$ cat config.mk
export PLATFORM = ihp-sg13g2
export DESIGN_NAME = spi_target_flat
export DESIGN_NICKNAME = d
export VERILOG_FILES = /design/src/rtl/spi_pkg.sv /design/src/rtl/spi_target_if.sv /design/src/rtl/spi_sync.sv /design/src/rtl/spi_target.sv /design/src/flat_wrapper.sv
export SDC_FILE = /design/constraint.sdc
export NUM_CORES = 1
export LEC_CHECK = 0
export ABC_AREA = 1
export BUFFER_PORTS_ARGS = -buffer_cell sg13g2_buf_1
export CAP_MARGIN = 15
export CORE_MARGIN = 22
export CORE_UTILIZATION = 40
export CTS_CLUSTER_DIAMETER = 150
export DETAILED_ROUTE_END_ITERATION = 8
export GPL_TIMING_DRIVEN = 0
export PLACE_DENSITY_LB_ADDON = 0.3
export SLEW_MARGIN = 25
export SYNTH_ARGS = -nofsm -noshare
export SYNTH_HDL_FRONTEND = slang
export SYNTH_SLANG_ARGS = --single-unit
export TNS_END_PERCENT = 5
$ cat constraint.sdc
create_clock -name clk -period 2.25 [get_ports clk]
set_input_delay 0.225 -clock clk [delete_from_list [all_inputs] [get_ports clk]]
set_output_delay 0.225 -clock clk [all_outputs]
set_load 0.05 [all_outputs]
$ cat src/rtl/spi_pkg.sv
// Shared types and constants for the SPI target.
// Contents:
//   spi_target_state_t - target FSM states
//   BIT_MSB            - bit counter start value (MSB-first byte)
package spi_pkg;

  typedef enum logic [1:0] {
    StIdle,
    StLoad,
    StShift,
    StNext
  } spi_target_state_t;

  localparam logic [2:0] BIT_MSB = 3'd7;

endpackage

$ cat src/rtl/spi_target_if.sv
// Bus bundle between an SPI target and its surroundings: the SPI pins plus
// the byte-buffer access port.
// Signals:
//   sclk, mosi, cs_n  - SPI pins driven by the controller
//   miso              - SPI data back to the controller
//   data_in           - buffer read data at address (combinational)
//   data_out, wr      - received byte and its one-cycle write strobe
//   address           - byte index within the current frame
//   done, count       - frame-end pulse and whole-byte count of the frame
//   overflow          - frame ran past the buffer (limit build only)
// Modports: master (environment side), slave (spi_target side).
interface spi_target_if #(
  parameter int unsigned MEMORY_SIZE_IN_BYTES = 64
);
  localparam int unsigned AW = (MEMORY_SIZE_IN_BYTES > 1) ? $clog2(MEMORY_SIZE_IN_BYTES) : 1;

  logic          sclk;
  logic          mosi;
  logic          cs_n;
  logic          miso;
  logic [7:0]    data_in;
  logic [7:0]    data_out;
  logic          wr;
  logic [AW-1:0] address;
  logic          done;
  logic [AW:0]   count;
  logic          overflow;

  modport master (
    output sclk, mosi, cs_n, data_in,
    input  miso, data_out, wr, address, done, count, overflow
  );

  modport slave (
    input  sclk, mosi, cs_n, data_in,
    output miso, data_out, wr, address, done, count, overflow
  );

endinterface

$ cat src/rtl/spi_sync.sv
// Two-flop synchronizer with optional registered edge pulses.
// Ports:
//   clk, rst   - system clock, async active-high reset
//   d_i        - asynchronous input
//   q_o        - synchronized level
//   rise_o     - one-cycle pulse on a rising synchronized edge (0 if EdgeEn = 0)
//   fall_o     - one-cycle pulse on a falling synchronized edge (0 if EdgeEn = 0)
// ResetVal should match the idle level of the pin so reset release does not
// fabricate an edge.
module spi_sync #(
  parameter bit EdgeEn   = 1'b1,
  parameter bit ResetVal = 1'b0
) (
  input  logic clk,
  input  logic rst,
  input  logic d_i,
  output logic q_o,
  output logic rise_o,
  output logic fall_o
);

  logic [1:0] sync_q, sync_d;

  always_comb sync_d = {sync_q[0], d_i};

  always_ff @(posedge clk or posedge rst) begin
    if (rst) begin
      sync_q <= {2{ResetVal}};
    end else begin
      sync_q <= sync_d;
    end
  end

  assign q_o = sync_q[1];

  if (EdgeEn) begin : g_edge
    logic prev_q, prev_d;
    logic rise_q, rise_d;
    logic fall_q, fall_d;

    always_comb begin
      prev_d = sync_q[1];
      rise_d = sync_q[1] & ~prev_q;
      fall_d = ~sync_q[1] & prev_q;
    end

    always_ff @(posedge clk or posedge rst) begin
      if (rst) begin
        prev_q <= ResetVal;
        rise_q <= 1'b0;
        fall_q <= 1'b0;
      end else begin
        prev_q <= prev_d;
        rise_q <= rise_d;
        fall_q <= fall_d;
      end
    end

    assign rise_o = rise_q;
    assign fall_o = fall_q;
  end else begin : g_no_edge
    assign rise_o = 1'b0;
    assign fall_o = 1'b0;
  end

endmodule

$ cat src/rtl/spi_target.sv
// SPI mode-0 target running on the system clock. sclk, mosi and cs_n are
// oversampled; every received byte is written to a byte buffer while the
// buffer byte at the same index is shifted back out on miso.
// Ports:
//   clk, rst - system clock, async active-high reset
//   bus      - spi_target_if.slave (SPI pins, buffer port, frame status)
// Build option: SPI_TARGET_LIMIT_EN - stop writing once a frame has filled
// the buffer, saturate address, send 0xFF and flag overflow until the next
// frame starts. Without it address wraps and overflow stays 0.
module spi_target
  import spi_pkg::*;
#(
  parameter int unsigned MEMORY_SIZE_IN_BYTES = 64
) (
  input logic         clk,
  input logic         rst,
  spi_target_if.slave bus
);

  localparam int unsigned AW = (MEMORY_SIZE_IN_BYTES > 1) ? $clog2(MEMORY_SIZE_IN_BYTES) : 1;
  localparam logic [AW-1:0] LastAddr = AW'(MEMORY_SIZE_IN_BYTES - 1);

  // Synchronized pins and event pulses
  logic sclk_lvl, sclk_rise, sclk_fall;
  logic cs_lvl, cs_rise, cs_fall;
  logic mosi_s, mosi_rise, mosi_fall;
  logic unused_sync;

  spi_sync #(.EdgeEn(1'b1), .ResetVal(1'b0)) u_sclk_sync (
    .clk   (clk),
    .rst   (rst),
    .d_i   (bus.sclk),
    .q_o   (sclk_lvl),
    .rise_o(sclk_rise),
    .fall_o(sclk_fall)
  );

  spi_sync #(.EdgeEn(1'b0), .ResetVal(1'b0)) u_mosi_sync (
    .clk   (clk),
    .rst   (rst),
    .d_i   (bus.mosi),
    .q_o   (mosi_s),
    .rise_o(mosi_rise),
    .fall_o(mosi_fall)
  );

  spi_sync #(.EdgeEn(1'b1), .ResetVal(1'b1)) u_cs_sync (
    .clk   (clk),
    .rst   (rst),
    .d_i   (bus.cs_n),
    .q_o   (cs_lvl),
    .rise_o(cs_rise),
    .fall_o(cs_fall)
  );

  assign unused_sync = ^{sclk_lvl, cs_lvl, mosi_rise, mosi_fall};

  // State
  spi_target_state_t state_q, state_d;
  logic [2:0]        bit_cnt_q, bit_cnt_d;
  logic [7:0]        tx_byte_q, tx_byte_d;
  logic [7:0]        rx_sr_q, rx_sr_d;
  logic              miso_q, miso_d;
  logic [7:0]        data_out_q, data_out_d;
  logic              wr_q, wr_d;
  logic [AW-1:0]     address_q, address_d;
  logic              done_q, done_d;
  logic [AW:0]       count_q, count_d;
  logic              overflow_q, overflow_d;

  logic          wr_allow;
  logic [7:0]    load_byte;
  logic [AW-1:0] address_next;
  logic [AW:0]   count_inc;

  assign count_inc = (&count_q) ? count_q : count_q + 1'b1;

  // count_q holds the number of bytes already finished in this frame, i.e.
  // the index of the byte currently being loaded or shifted.
`ifdef SPI_TARGET_LIMIT_EN
  localparam logic [AW:0] MemBytes = (AW + 1)'(MEMORY_SIZE_IN_BYTES);

  assign wr_allow     = (count_q < MemBytes);
  assign load_byte    = (count_q < MemBytes) ? bus.data_in : 8'hFF;
  assign address_next = (address_q == LastAddr) ? address_q : address_q + 1'b1;
`else
  assign wr_allow     = 1'b1;
  assign load_byte    = bus.data_in;
  assign address_next = (address_q == LastAddr) ? '0 : address_q + 1'b1;
`endif

  always_comb begin
    state_d    = state_q;
    bit_cnt_d  = bit_cnt_q;
    tx_byte_d  = tx_byte_q;
    rx_sr_d    = rx_sr_q;
    miso_d     = miso_q;
    data_out_d = data_out_q;
    wr_d       = 1'b0;
    address_d  = address_q;
    done_d     = 1'b0;
    count_d    = count_q;
    overflow_d = overflow_q;

    unique case (state_q)
      StIdle: begin
        miso_d = 1'b0;
        if (cs_fall) begin
          address_d  = '0;
          bit_cnt_d  = BIT_MSB;
          count_d    = '0;
          overflow_d = 1'b0;
          state_d    = StLoad;
        end
      end
      StLoad: begin
        tx_byte_d = load_byte;
        miso_d    = load_byte[7];
        state_d   = StShift;
      end
      StShift: begin
        if (sclk_rise) begin
          rx_sr_d   = {rx_sr_q[6:0], mosi_s};
          bit_cnt_d = bit_cnt_q - 3'd1;
          if (bit_cnt_q == 3'd0) begin
            data_out_d = {rx_sr_q[6:0], mosi_s};
            bit_cnt_d  = BIT_MSB;
            wr_d       = wr_allow;
            if (!wr_allow) begin
              overflow_d = 1'b1;
            end
            state_d = StNext;
          end
        end else if (sclk_fall && bit_cnt_q != BIT_MSB) begin
          // The MSB was already driven in StLoad; later bits follow each fall.
          miso_d = tx_byte_q[bit_cnt_q];
        end
      end
      StNext: begin
        count_d   = count_inc;
        address_d = address_next;
        state_d   = StLoad;
      end
      default: state_d = StIdle;
    endcase

    // Frame end overrides everything; a byte finishing in StNext keeps its
    // write (wr_q is already high) and its count increment.
    if (state_q != StIdle && cs_rise) begin
      state_d   = StIdle;
      bit_cnt_d = BIT_MSB;
      miso_d    = 1'b0;
      wr_d      = 1'b0;
      done_d    = 1'b1;
    end
  end

  always_ff @(posedge clk or posedge rst) begin
    if (rst) begin
      state_q    <= StIdle;
      bit_cnt_q  <= BIT_MSB;
      tx_byte_q  <= 8'h00;
      rx_sr_q    <= 8'h00;
      miso_q     <= 1'b0;
      data_out_q <= 8'h00;
      wr_q       <= 1'b0;
      address_q  <= '0;
      done_q     <= 1'b0;
      count_q    <= '0;
      overflow_q <= 1'b0;
    end else begin
      state_q    <= state_d;
      bit_cnt_q  <= bit_cnt_d;
      tx_byte_q  <= tx_byte_d;
      rx_sr_q    <= rx_sr_d;
      miso_q     <= miso_d;
      data_out_q <= data_out_d;
      wr_q       <= wr_d;
      address_q  <= address_d;
      done_q     <= done_d;
      count_q    <= count_d;
      overflow_q <= overflow_d;
    end
  end

  assign bus.miso     = miso_q;
  assign bus.data_out = data_out_q;
  assign bus.wr       = wr_q;
  assign bus.address  = address_q;
  assign bus.done     = done_q;
  assign bus.count    = count_q;
  assign bus.overflow = overflow_q;

endmodule

$ cat src/flat_wrapper.sv
// flat-port wrapper written by rule: the top's interface ports become plain ports
module spi_target_flat import spi_pkg::*;
#(
  parameter int unsigned MEMORY_SIZE_IN_BYTES = 64
)
  (clk, rst, bus_sclk, bus_mosi, bus_cs_n, bus_data_in, bus_miso, bus_data_out, bus_wr, bus_address, bus_done, bus_count, bus_overflow);
  spi_target_if #(.MEMORY_SIZE_IN_BYTES(MEMORY_SIZE_IN_BYTES)) bus_i ();
  input logic clk;
  input logic rst;
  input wire logic [$bits(bus_i.sclk)-1:0] bus_sclk;
  input wire logic [$bits(bus_i.mosi)-1:0] bus_mosi;
  input wire logic [$bits(bus_i.cs_n)-1:0] bus_cs_n;
  input wire logic [$bits(bus_i.data_in)-1:0] bus_data_in;
  output wire logic [$bits(bus_i.miso)-1:0] bus_miso;
  output wire logic [$bits(bus_i.data_out)-1:0] bus_data_out;
  output wire logic [$bits(bus_i.wr)-1:0] bus_wr;
  output wire logic [$bits(bus_i.address)-1:0] bus_address;
  output wire logic [$bits(bus_i.done)-1:0] bus_done;
  output wire logic [$bits(bus_i.count)-1:0] bus_count;
  output wire logic [$bits(bus_i.overflow)-1:0] bus_overflow;
  assign bus_i.sclk = bus_sclk;
  assign bus_i.mosi = bus_mosi;
  assign bus_i.cs_n = bus_cs_n;
  assign bus_i.data_in = bus_data_in;
  assign bus_miso = bus_i.miso;
  assign bus_data_out = bus_i.data_out;
  assign bus_wr = bus_i.wr;
  assign bus_address = bus_i.address;
  assign bus_done = bus_i.done;
  assign bus_count = bus_i.count;
  assign bus_overflow = bus_i.overflow;
  spi_target #(.MEMORY_SIZE_IN_BYTES(MEMORY_SIZE_IN_BYTES)) u_core (.clk(clk), .rst(rst), .bus(bus_i));
endmodule
==> summary by stage, run 1 <==
Run status
The flow ran to the end, and the final reports show no timing, DRC or antenna violations.

Worst setup path
For the worst setup path, the data required time is 2.35 ns. The maximum fanout encountered on the critical timing path is 8. The slowest stage of the critical path belongs to the cell sg13g2_dfrbpq_1. The critical path in this run is classified as reg -> reg.

The cell family contributing the most delay on the critical path is simple AND/OR/NAND/NOR gates. The endpoint class of the critical path is a register. At the worst endpoint, the arrival time is 1.35 ns. In this design, the stage delay of the slowest critical-path cell is 0.25 ns. The signal on the critical path passes through inv_2 > nor2_2 > inv_2 > nor2b_2 > nand2_2 > buf_4 > buf_1 > o21ai_1. Among the stages of the critical path, the cell type that occurs most often is sg13g2_inv_2. The buffer and inverter count on the worst path is 4. The kind of launch point of the worst setup path is a register.

Global routing
The total global routing track utilization is 4.573%. The global-route wire length before repair is 11.13 mm. The via count of the first global-routing pass came to 1867. The overall overflow remaining after global route is 0. The initial antenna violation count is 0.

The largest net degree at the start of global routing is 9.

Power and ir drop
The switching power is 0.5816 mW. The peak supply drop is 4.593 mV. The total leakage power is 376.3 nW.

The share of total power dissipated in combinational logic is 18.6%. Net switching is 23.48% of the power. The clock network fraction of total power is 14.0%.

Of the total power, registers draw 67.4%. The internal cell power is 1.895 mW. For this design the ratio of total power to cell area is 518.8 nW/um^2.

Synthesis
Yosys attributes the largest share of cell area to sg13g2_dfrbpq_1 64%, sg13g2_nand2_1 8.0%, sg13g2_o21ai_1 7.8%. Synthesis handed over a netlist of 246 instances. After synthesis the cells add up to 4282 sq um.

The dominant synthesized flop cell is sg13g2_dfrbpq_1. Averaged over all synthesized cells, the footprint is 17.41 sq um. The dominant cell type by area after synthesis is sg13g2_dfrbpq_1. The count of distinct cell types in the synthesized netlist is 23. Synthesis inferred 56 register bits.

The area share of the largest cell type after synthesis is 64.07%. The most numerous cell in the Yosys netlist is sg13g2_dfrbpq_1. The synthesis warning total is 1. For this run, the register share of the synthesized area comes to 64.07%. Ranked by instance count, the synthesized netlist is headed by 56 x sg13g2_dfrbpq_1, 47 x sg13g2_nand2_1, 38 x sg13g2_inv_1, 37 x sg13g2_o21ai_1, 12 x sg13g2_nand3_1.

The post-synthesis net count is 259.

Floorplan
The initial standard-cell utilization of the core is 40.65%. In this run the standard cell core region covers 10530 sq um. The I/O pin count is 38. The die extent in x is 147.5 um. The floorplan step defined a die boundary enclosing 21750 sq um. The inserted tap cell count is 0. After floorplanning, the core was divided into 27 placement rows. From bottom edge to top edge, the die measures 147.5 um.

STA
The final setup slack of the worst path is 0.9972 ns. The setup skew after layout is 0.007903 ns. The relative slew slack is 90.30%. The number of max-fanout violations in the final report is 0. Counting I/O delays and the setup requirement, the final critical path takes 1.253 ns.

The final number of max-transition violations is 0. Setup repair after global routing left no endpoint under its margin. The sum of negative setup slack is 0 ns. The final hold violation count is 0. The final critical path takes up 55.68% of the cycle.

The final number of setup-violating endpoints is 0. The maximum operating frequency is 0.7982 GHz. At the pin with the least slew margin, the transition time is 0.2432 ns. On the final layout, the worst hold slack is 0.06987 ns.

Hold path
The worst hold path belongs to the class in -> reg.

Place
The port buffer count is 36. The setup slack at placement is 1.014 ns. The routability congestion estimate is 0.4758. Once placement completed, the tool counted placed cells totaling 296. The HPWL after detailed placement is 5.220 mm.

Clock network
The clock edge transition at the registers on the reported setup and hold paths is 0.05 ns. After clock tree synthesis, the setup repair step added 0 buffers. The CTS buffer count is 9.

Buffers inserted to repair hold after CTS numbered 0. The cell sitting at the root of the clock tree is a sg13g2_buf_4. After clock tree synthesis, the repair step resized 0 gates. The number of sinks driven by the clock tree is 56. For the worst-skew pair, the clock arrives at the later sink with an insertion delay of 0.24 ns. TritonCTS built the clock tree. The number of H-tree levels is 3. The clock passes through at most 2 buffers.

Detailed routing
Dividing the detail-routed wire length by the instance count gives 22.04 um. The wire length on Metal3 is 3.033 mm. After detailed routing, the Metal4 layer carries 37 um of wire. The count of nets left with antenna violations after detail routing is 0. Summing over every cut layer, the via total after detailed routing is 1716. In the routed design, unresolved DRC markers number 0. The first-iteration detailed-routing DRC count is 77. For this block, the routed nets add up to 6.723 mm of wire. For this run, the detailed router's first-pass iteration total came to 4.

The per-cell via count in the routed design is 5.626. The Metal2 wire length is 3.651 mm.

Layout
The layout has 644 filler cells. The number of diodes is 0. The core utilization of the finished layout is 45.34%. Relative to the synthesized area, the layout overhead comes to 11.53%.

The number of nets in the layout is 320. The number of standard cells in the final layout excluding fillers is 305. The ratio of cells with drive above 1 in the final layout is 6.885%.

Job
Max-cap violations in this run came to 0.
==> power groups by stage <==
stage | sequential, mW | clock, mW | combinational [mW]
floorplan | 1.74 | 0 | 0.287
global placement | 1.69 | 0 | 0.445
detailed placement | 1.69 | 0 | 0.462
CTS | 1.67 | 0.360 | 0.466
global route | 1.69 | 0.390 | 0.522
finish | 1.67 | 0.347 | 0.460
==> sequential cells by signal (all words and copies together) (netlist names) <==
signal	cells
u_core.bus.miso	1
u_core.u_cs_sync.g_edge.prev_q	1
u_core.state_q	2
u_core.u_cs_sync.rise_o	1
u_core.bus.count	7
u_core.u_sclk_sync.fall_o	1
u_core.u_sclk_sync.g_edge.prev_q	1
u_core.bus.data_out	8
u_core.u_sclk_sync.sync_q	2
u_core.bus.done	1
u_core.u_cs_sync.fall_o	1
u_core.u_cs_sync.sync_q	2
u_core.bit_cnt_q	3
u_core.bus.wr	1
u_core.rx_sr_q	7
u_core.u_mosi_sync.sync_q	2
u_core.u_sclk_sync.rise_o	1
u_core.tx_byte_q	8
u_core.bus.address	6
==> per-stage QoR <==
stage | cell area [sq um] | power, mW
detailed placement | 4645 | 2.154
floorplan | 4282 | 2.028
global route | 4776 | 2.598
CTS | 4776 | 2.499
global placement | 4543 | 2.137
finish | 4776 | 2.477
==> worst register-to-register path: stages (launching register included) <==
cell,delay (ns)
sg13g2_dfrbpq_1,0.25
sg13g2_inv_2,0.05
sg13g2_nor2_2,0.08
sg13g2_inv_2,0.05
sg13g2_nor2b_2,0.15
sg13g2_nand2_2,0.17
sg13g2_buf_4,0.12
sg13g2_buf_1,0.14
sg13g2_o21ai_1,0.12
==> cell type report <==
type,instances,area [sq um],area share (%)
multi-input combinational,144,1265,26.48
inverter,40,221.4,4.635
tie,1,7.258,0.1520
sequential,56,2743,57.45
buffer,5,45.36,0.9498
clock buffer,9,130.6,2.736
timing repair buffer,50,362.9,7.599
==> path summary, 6_finish.rpt <==
path	startpoint	endpoint	slack, ns	cells past startpoint
setup / recovery	u_core.state_q[1]	u_core.bus.data_out[2]	1.0	8
hold / removal	bus_mosi	u_core.u_mosi_sync.sync_q[0]	0.07	1
setup reg to reg	u_core.state_q[1]	u_core.bus.data_out[2]	1.0	8
hold reg to reg	u_core.u_sclk_sync.sync_q[0]	u_core.u_sclk_sync.sync_q[1]	0.20	0
max in group asynchronous	rst	u_core.bus.count[5]	1.43	5
min in group asynchronous	rst	u_core.rx_sr_q[6]	0.44	4
==> cells by family (layout without fill, tap and decap cells) <==
family                 after synthesis  count (layout)  share of synthesized area [%]
AND/OR/NAND/NOR                     91              91                          17.42
other                                1               1                         0.1695
buffers and inverters               45             104                          6.229
flip-flops                          56              56                          64.07
AO/OA/AOI/OAI                       49              49                          10.42
multiplexers                         4               4                          1.695
==> cells in the final DEF, fill, tap and decap left out, drive strengths merged <==
cell and n:
inv 40, a22oi 1, tielo 1, nand3 12
nor4 1, nor2b 8, buf 64, nor2 13
nand2b 2, nand3b 1, mux2 4, o21ai 37
dfrbpq 56, nand4 1, nand2 51, a21oi 11
nor3 2
==> routing by layer <==
layer	vias up	global-route usage (%)	part of all wire (%)
Metal4	0	0	0.55
Metal3	10	7.200	45
Metal2	758	11.63	54
Metal5	-	0	0
Metal1	948	-	-
No activity file was read; power rests on OpenSTA's default activity.
==> run 2: changes to the inputs <==
--- a/config.mk
+++ b/config.mk
@@ -5,7 +5,7 @@
 export SDC_FILE = /design/constraint.sdc
 export NUM_CORES = 1
 export LEC_CHECK = 0
-export ABC_AREA = 1
+export ABC_AREA = 0
 export BUFFER_PORTS_ARGS = -buffer_cell sg13g2_buf_1
 export CAP_MARGIN = 15
 export CORE_MARGIN = 22
==> constraint.sdc (replaced) <==
create_clock -name clk -period 1.2 [get_ports clk]
set_input_delay 0.12 -clock clk [delete_from_list [all_inputs] [get_ports clk]]
set_output_delay 0.12 -clock clk [all_outputs]
set_load 0.05 [all_outputs]
==> run 2 against run 1 <==
  * Count of clock-buffer cells in the layout stayed put
  * Via count is 2.3% lower
  * Wire length is 2.9% higher
  * Clock skew is 0.0025 ns lower
==> summary by stage, run 2 <==
Synthesis
Dividing the synthesized area by the synthesized cell count gives 21.16 sq um. Among all cell types in the netlist, the one instantiated most often is sg13g2_dfrbpq_1. The dominant synthesized flop cell is sg13g2_dfrbpq_1. By count the netlist is led by 56 x sg13g2_dfrbpq_1, 23 x sg13g2_mux2_1, 13 x sg13g2_a21oi_1, 13 x sg13g2_inv_1, 11 x sg13g2_nor3_1. The proportion of synthesized chip area in sequential cells is 62.33%.

The dominant cell type by area after synthesis is sg13g2_dfrbpq_1. The count of distinct cell types in the synthesized netlist is 34. Summed over its instances, the top area cell type makes up 62.33% of the synthesized netlist area. The synthesized netlist occupies a cell area of 4402 sq um. The number of nets in the synthesized netlist is 221. In the post-synthesis netlist, the biggest area contributors are sg13g2_dfrbpq_1 62%, sg13g2_mux2_1 9.5%, sg13g2_a21oi_1 2.7%. The synthesis warning total is 1. The flip-flop and latch count after synthesis is 56.

The gate count of the mapped netlist is 208.

Detailed routing
The count of vias placed by the detailed router is 1677. Summed over all layers, the routed wires come to 6.920 mm. The count of nets left with antenna violations after detail routing is 0.

After detailed routing, the number of vias per cell comes to 6.120. The average wire per cell in the routed design is 25.26 um. The pre-antenna-repair detailed-routing pass consisted of 4 iterations.

The post-route DRC violation count is 0. For this block, the initial DRC count from the detailed router was 81.

Power and ir drop
The internal cell power is 3.593 mW. After layout, the design draws a total of 4.511 mW. Of the total power, the share spent switching nets is 20.34%. Per report_power, the sequential group accounts for 68.3% of the total. The clock network fraction of total power is 14.3%.

The worst-case IR drop observed on VDD is 8.519 mV. The total leakage power is 379.4 nW. The total power per unit cell area is 902.8 nW/um^2.

The logic gate share of total power is 17.4%. The switching power is 0.9176 mW.

Global routing
The total global routing track utilization is 4.508%. The overall overflow remaining after global route is 0. The first global-routing pass estimated 11.07 mm of wire. The largest net degree at the start of global routing is 9. The layer flagged by global routing as most heavily used is Metal2. The via count of the first global-routing pass is 1744.

In the global route stage, Metal4 resource usage came out at 0%. The initial antenna violation count came to 0. The Metal2 layer usage reported by global route is 11.40%. Global routing consumed, on the Metal3 layer, 7.144% of the routing resources.

Clock network
The number of H-tree levels is 3. The clock latency reported for the late side of the worst-skew pair is 0.23 ns. The clock tree from TritonCTS is done. The maximum buffer depth of the clock tree is 2. Clock tree synthesis inserted a total of 9 buffers. The root buffer cell is sg13g2_buf_4.

The number of sinks driven by the clock tree is 56. The clock edge transition at the registers on the reported setup and hold paths is 0.05 ns.

Layout
The top cell types in the final layout, fill and taps aside, are 55 x sg13g2_buf_1, 55 x sg13g2_dfrbpq_1, 23 x sg13g2_mux2_1. The ratio of cells with drive above 1 in the final layout is 8.394%. In the final design database the tool counted 289 nets. 0 antenna diodes ended up in the layout.

The number of standard cells in the final layout excluding fillers is 274. Relative to the synthesized area, the layout overhead comes to 13.52%.

STA
The share of the cycle needed by the critical path after routing is 91.27%. The final hold violation count is 0. The shortest period the worst path allows is 1.095 ns. The setup skew after layout is 0.005394 ns. The final number of max-transition violations is 0. In this run the tightest slew margin relative to its limit is 90.44%. The maximum operating frequency is 0.9130 GHz. After routing, the total negative slack on setup checks comes to 0 ns. The number of max-fanout violations in the final report is 0. At the pin with the least slew margin, the transition time is 0.2398 ns. The final number of setup-violating endpoints is 0.

Setup repair after global routing left no endpoint under its margin.

Run status
The run finished with clean final reports.

Worst setup path
The startpoint of the most critical register-to-register path is u_core.state_q[1]. The critical path is of the reg -> reg type. The maximum fanout encountered on the critical timing path is 8. The kind of launch point of the worst setup path is a register. The critical path data required time is 1.32 ns. The endpoint class of the critical path is a register. Data arrives at the worst endpoint at 1.21 ns. The startpoint of the worst setup timing path is u_core.state_q[1].

Floorplan
The die extent in x is 148.9 um. The I/O pin count is 38. The placeable core region is 10680 sq um. The die is 148.9 um tall. The die covers 22170 sq um. The row count is 27. Across the placement rows, the number of tap cells is 0. The initial standard-cell utilization of the core is 41.22%.

Place
Port buffering added 36 buffers. The cell total after placement is 261. The HPWL after detailed placement is 5.248 mm. Routability-driven placement finished with a final weighted congestion of 0.4957.

Hold path
The worst hold path belongs to the class in -> reg. The startpoint identified for the worst hold timing path is bus_data_in[2].

Job
Max-cap violations in this run came to 0.
run 2: worst paths after layout:
kind	cells after the start	slack, ns	endpoint
worst max-delay path	7	0.10	u_core.bus.data_out[2]
worst min-delay path	2	0.07	u_core.tx_byte_q[2]
worst max register to register	7	0.10	u_core.bus.data_out[2]
worst min register to register	0	0.20	u_core.u_sclk_sync.sync_q[1]
max in group asynchronous	5	0.39	u_core.u_sclk_sync.g_edge.prev_q
min in group asynchronous	3	0.25	u_core.u_sclk_sync.rise_o
run 2: power by group through the flow:
stage | combinational (mW) | clock (mW) | sequential, mW
finish | 0.785 | 0.645 | 3.08
detailed placement | 0.778 | 0 | 3.12
floorplan | 0.519 | 0 | 3.16
global route | 0.860 | 0.722 | 3.11
global placement | 0.722 | 0 | 3.12
CTS | 0.788 | 0.673 | 3.08
run 2: timing repair:
action | 4_1_cts | 5_1_grt
resized for setup | 1 | 2
hold endpoints to repair | 3 | 0
hold buffers | 3 | 0
setup buffers | 1 | 0
setup endpoints to repair | 8 | 9
pin swaps | 1 | 0
run 2: kinds of logic (layout without fill, tap and decap cells):
family	count (synthesis)	after routing	share of synthesized area, %
AO/OA/AOI/OAI	32	32	7.706
XOR/XNOR	1	1	0.3298
buffers and inverters	20	86	3.339
flip-flops	56	56	62.33
multiplexers	25	25	10.80
other	1	1	0.1649
AND/OR/NAND/NOR	73	73	15.33
run 2: per-layer routing:
layer / up-vias / part of all wire [%] / wire length, um
Metal5: - / 0 / 0
Metal4: 0 / 1.3 / 90
Metal2: 740 / 53 / 3636
Metal3: 29 / 46 / 3193
Metal1: 908 / - / -
run 2: cell type report:
cell class                      count  area (sq um)
Buffer                              7         76.20
Clock buffer                        9         130.6
Fill cell                         616          5683
Inverter                           13         72.58
Multi-Input combinational cell    131          1504
Sequential cell                    56          2745
Tie cell                            1         7.258
Timing Repair Buffer               57         460.9
run 2: critical path, cell delays in order (launching register included):
cell,delay [ns]
sg13g2_dfrbpq_2,0.22
sg13g2_nor2b_2,0.13
sg13g2_nand2_1,0.07
sg13g2_buf_4,0.08
sg13g2_buf_2,0.13
sg13g2_nor2_2,0.08
sg13g2_buf_8,0.10
sg13g2_mux2_1,0.16
run 2: stage by stage:
| stage | setup WS [ns] | hold slack, ns | util, % | area (sq um) |
|---|---|---|---|---|
| after global placement | 0.06942 | 0.1842 | 43.68 | 4665 |
| after CTS | 0.04661 | 0.05448 | 46.76 | 4993 |
| after floorplan | 0.05461 | 0.1522 | - | 4404 |
| after detailed placement | -0.1219 | 0.1850 | 44.84 | 4788 |
| final | 0.1047 | 0.06777 | 46.79 | 4997 |
| after global routing | 0.02315 | 0.04976 | 46.79 | 4997 |
==> run 3: changes to the inputs <==
--- a/config.mk
+++ b/config.mk
@@ -6,7 +6,7 @@
 export NUM_CORES = 1
 export LEC_CHECK = 0
 export ABC_AREA = 0
-export BUFFER_PORTS_ARGS = -buffer_cell sg13g2_buf_1
+export BUFFER_PORTS_ARGS = -buffer_cell sg13g2_buf_2
 export CAP_MARGIN = 15
 export CORE_MARGIN = 22
 export CORE_UTILIZATION = 40
==> run 3 against run 2 <==
  * Via count decreased by 0.12%
  * Die area unchanged
  * Wire length up 2.6%
  * Core utilization grew 0.73 points
  * Largest cell class unchanged
  * Sequential share of layout area shrank 0.84 points
==> summary by stage, run 3 (synthesized netlist as in run 2, its figures left out) <==
Layout
The library cells used most frequently in the layout, excluding fill and tap cells, are 55 x sg13g2_dfrbpq_1, 38 x sg13g2_buf_2, 23 x sg13g2_mux2_1. Cells with a size suffix above 1 make up 21.45% of the layout. The repair_antennas step left the layout with diodes totalling 0.

After routing the design area is 5075 sq um. After the last flow step, the layout net total stands at 290. The commonest non-fill, non-tap cell in the layout is sg13g2_dfrbpq_1. Cells fill 47.52% of the core in the end. The number of standard cells in the final layout excluding fillers is 275.

From synthesis to final layout, the design area changed by 15.29%.

Worst setup path
The endpoint class of the critical path is a register. At the worst endpoint, the arrival time is 1.23 ns. Data on the critical path is required at its endpoint by 1.33 ns.

The worst setup path is of the reg -> reg kind. The largest single stage delay on the critical path is 0.23 ns. The signal on the critical path passes through inv_1 > nor2_1 > buf_2 > buf_1 > mux2_1. The cell with the biggest individual delay on the critical path is sg13g2_dfrbpq_1. STA classifies the critical path startpoint as a register.

For flop-to-flop paths, the worst setup slack is 0.1 ns. Of all nets on the critical path, the largest fanout is 8.

Global routing
The Metal2 layer usage reported by global route is 11.78%. The overall overflow remaining after global route is 0. Global routing consumed, on the Metal3 layer, 7.416% of the routing resources.

In the global route stage, overall resource usage came out at 4.678%. The via count of the first global-routing pass was 1780. The layer with the highest usage is Metal2.

The initial antenna violation count is 0. In the global route stage, Metal4 resource usage came out at 0.04224%. The global-route wire length before repair is 11.38 mm. The largest net degree at the start of global routing is 9.

Clock network
The CTS buffer count is 9. The cell sitting at the root of the clock tree is a sg13g2_buf_4. CTS built an H-tree with a depth of 3. Counting along the longest clock path gives a buffer depth of 2.

The clock latency reported for the late side of the worst-skew pair is 0.24 ns. The number of sinks driven by the clock tree is 56. TritonCTS built the clock tree. The clock edge transition at the registers on the reported setup and hold paths is 0.05 ns.

Power and ir drop
Summed over all cells, the static leakage comes to 377.1 nW. The total power per unit cell area is 896.1 nW/um^2. The peak supply drop is 8.321 mV.

Detailed routing
The count of nets left with antenna violations after detail routing is 0. After detailed routing, the average wire length per cell comes to 25.83 um. The total wire length after detailed routing is 7.102 mm.

The per-cell via count in the routed design is 6.091. The post-route DRC violation count is 0. The first-iteration detailed-routing DRC count is 115. The total iterations of the first detailed-routing run is 4. The count of vias placed by the detailed router is 1675.

Place
The port buffer count is 36. The half-perimeter wire length after placement is 5.277 mm. In this run, placement finished with an instance count of 261. The placed cell area is 4854 sq um. At the placement stage, the worst setup path has a slack of -0.1130 ns. The congestion estimate from routability-driven global placement came to 0.4959.

STA
The final number of max-transition violations is 0. The share of the cycle needed by the critical path after routing is 91.74%. The number of max-fanout violations in the final report is 0. The relative slew slack is 90.46%. The final number of setup-violating endpoints is 0. Setup slack closes at 0.09918 ns. Hold is met by 0.06745 ns. Setup repair after global routing left no endpoint under its margin.

At the pin with the least slew margin, the transition time is 0.2392 ns. The shortest period the worst path allows is 1.101 ns. Timing would allow up to 0.9084 GHz.

The clock arrives with 0.005607 ns of skew. The final hold violation count is 0.

Hold path
The tightest min-delay check is of the in -> reg type.

Floorplan
The die extent in x is 148.9 um. The I/O pin count is 38. The initial standard-cell utilization of the core is 41.22%. The core region is 10680 sq um. The vertical die dimension is 148.9 um. The floorplan has 27 rows. The die covers 22170 sq um.

The inserted tap cell count is 0.

Run status
The flow ran to the end, and the final reports show no timing, DRC or antenna violations.

Job
The total of max-cap violations is 0.
[run 3: cell count changes in the layout (fill, tap and decap cells not counted), sizes merged]
cell  change
buf       +1
[run 3: worst paths after layout]
kind / endpoint / cells after the start / start
min in group asynchronous: u_core.bus.address[3] / 3 / rst
max reg2reg: u_core.tx_byte_q[0] / 5 / u_core.state_q[0]
min reg2reg: u_core.u_cs_sync.sync_q[1] / 0 / u_core.u_cs_sync.sync_q[0]
min: u_core.tx_byte_q[1] / 2 / bus_data_in[1]
max: u_core.tx_byte_q[0] / 5 / u_core.state_q[0]
max in group asynchronous: u_core.u_sclk_sync.g_edge.prev_q / 5 / rst
[run 3: worst max-delay path: cells and delay by family, from the launching register on]
family,cells,cell delay [ns]
buf+inv,3,0.46
mux,1,0.21
flops,1,0.23
simple gates,1,0.09
[run 3: repair_timing]
| item | in CTS | in global routing |
|---|---|---|
| endpoints found under the setup margin | 8 | 10 |
| endpoints found under the hold margin | 3 | 0 |
| hold buffers | 3 | 0 |
| pin swaps | 1 | 2 |
| resized for setup | 1 | 3 |
| setup buffers | 2 | 0 |
[run 3: power by group]
part	switching (mW)	total, mW	internal, mW
Combinational	0.409	0.804	0.395
Sequential	0.145	3.08	2.94
Clock	0.385	0.662	0.277
[run 3: final cells by class]
| cell class | instances | area (sq um) |
|---|---|---|
| Tie cell | 1 | 7.258 |
| Buffer | 7 | 76.20 |
| Clock buffer | 9 | 130.6 |
| Timing Repair Buffer | 58 | 538.9 |
| Inverter | 13 | 72.58 |
| Multi-Input combinational cell | 131 | 1504 |
| Sequential cell | 56 | 2745 |
| Fill cell | 612 | 5605 |
[run 3: stage by stage]
| stage | TNS (ns) | total power, mW |
|---|---|---|
| final | 0 | 4.548 |
| after global routing | 0 | 4.743 |
| after CTS | 0 | 4.574 |
| after detailed placement | -0.8518 | 3.916 |
| after global placement | 0 | 3.857 |
| after floorplan | 0 | 3.680 |
[run 3: metal layers]
metal	vias up	wire length, um
Metal5	-	0
Metal4	0	74
Metal3	19	3308
Metal2	741	3719
Metal1	915	-
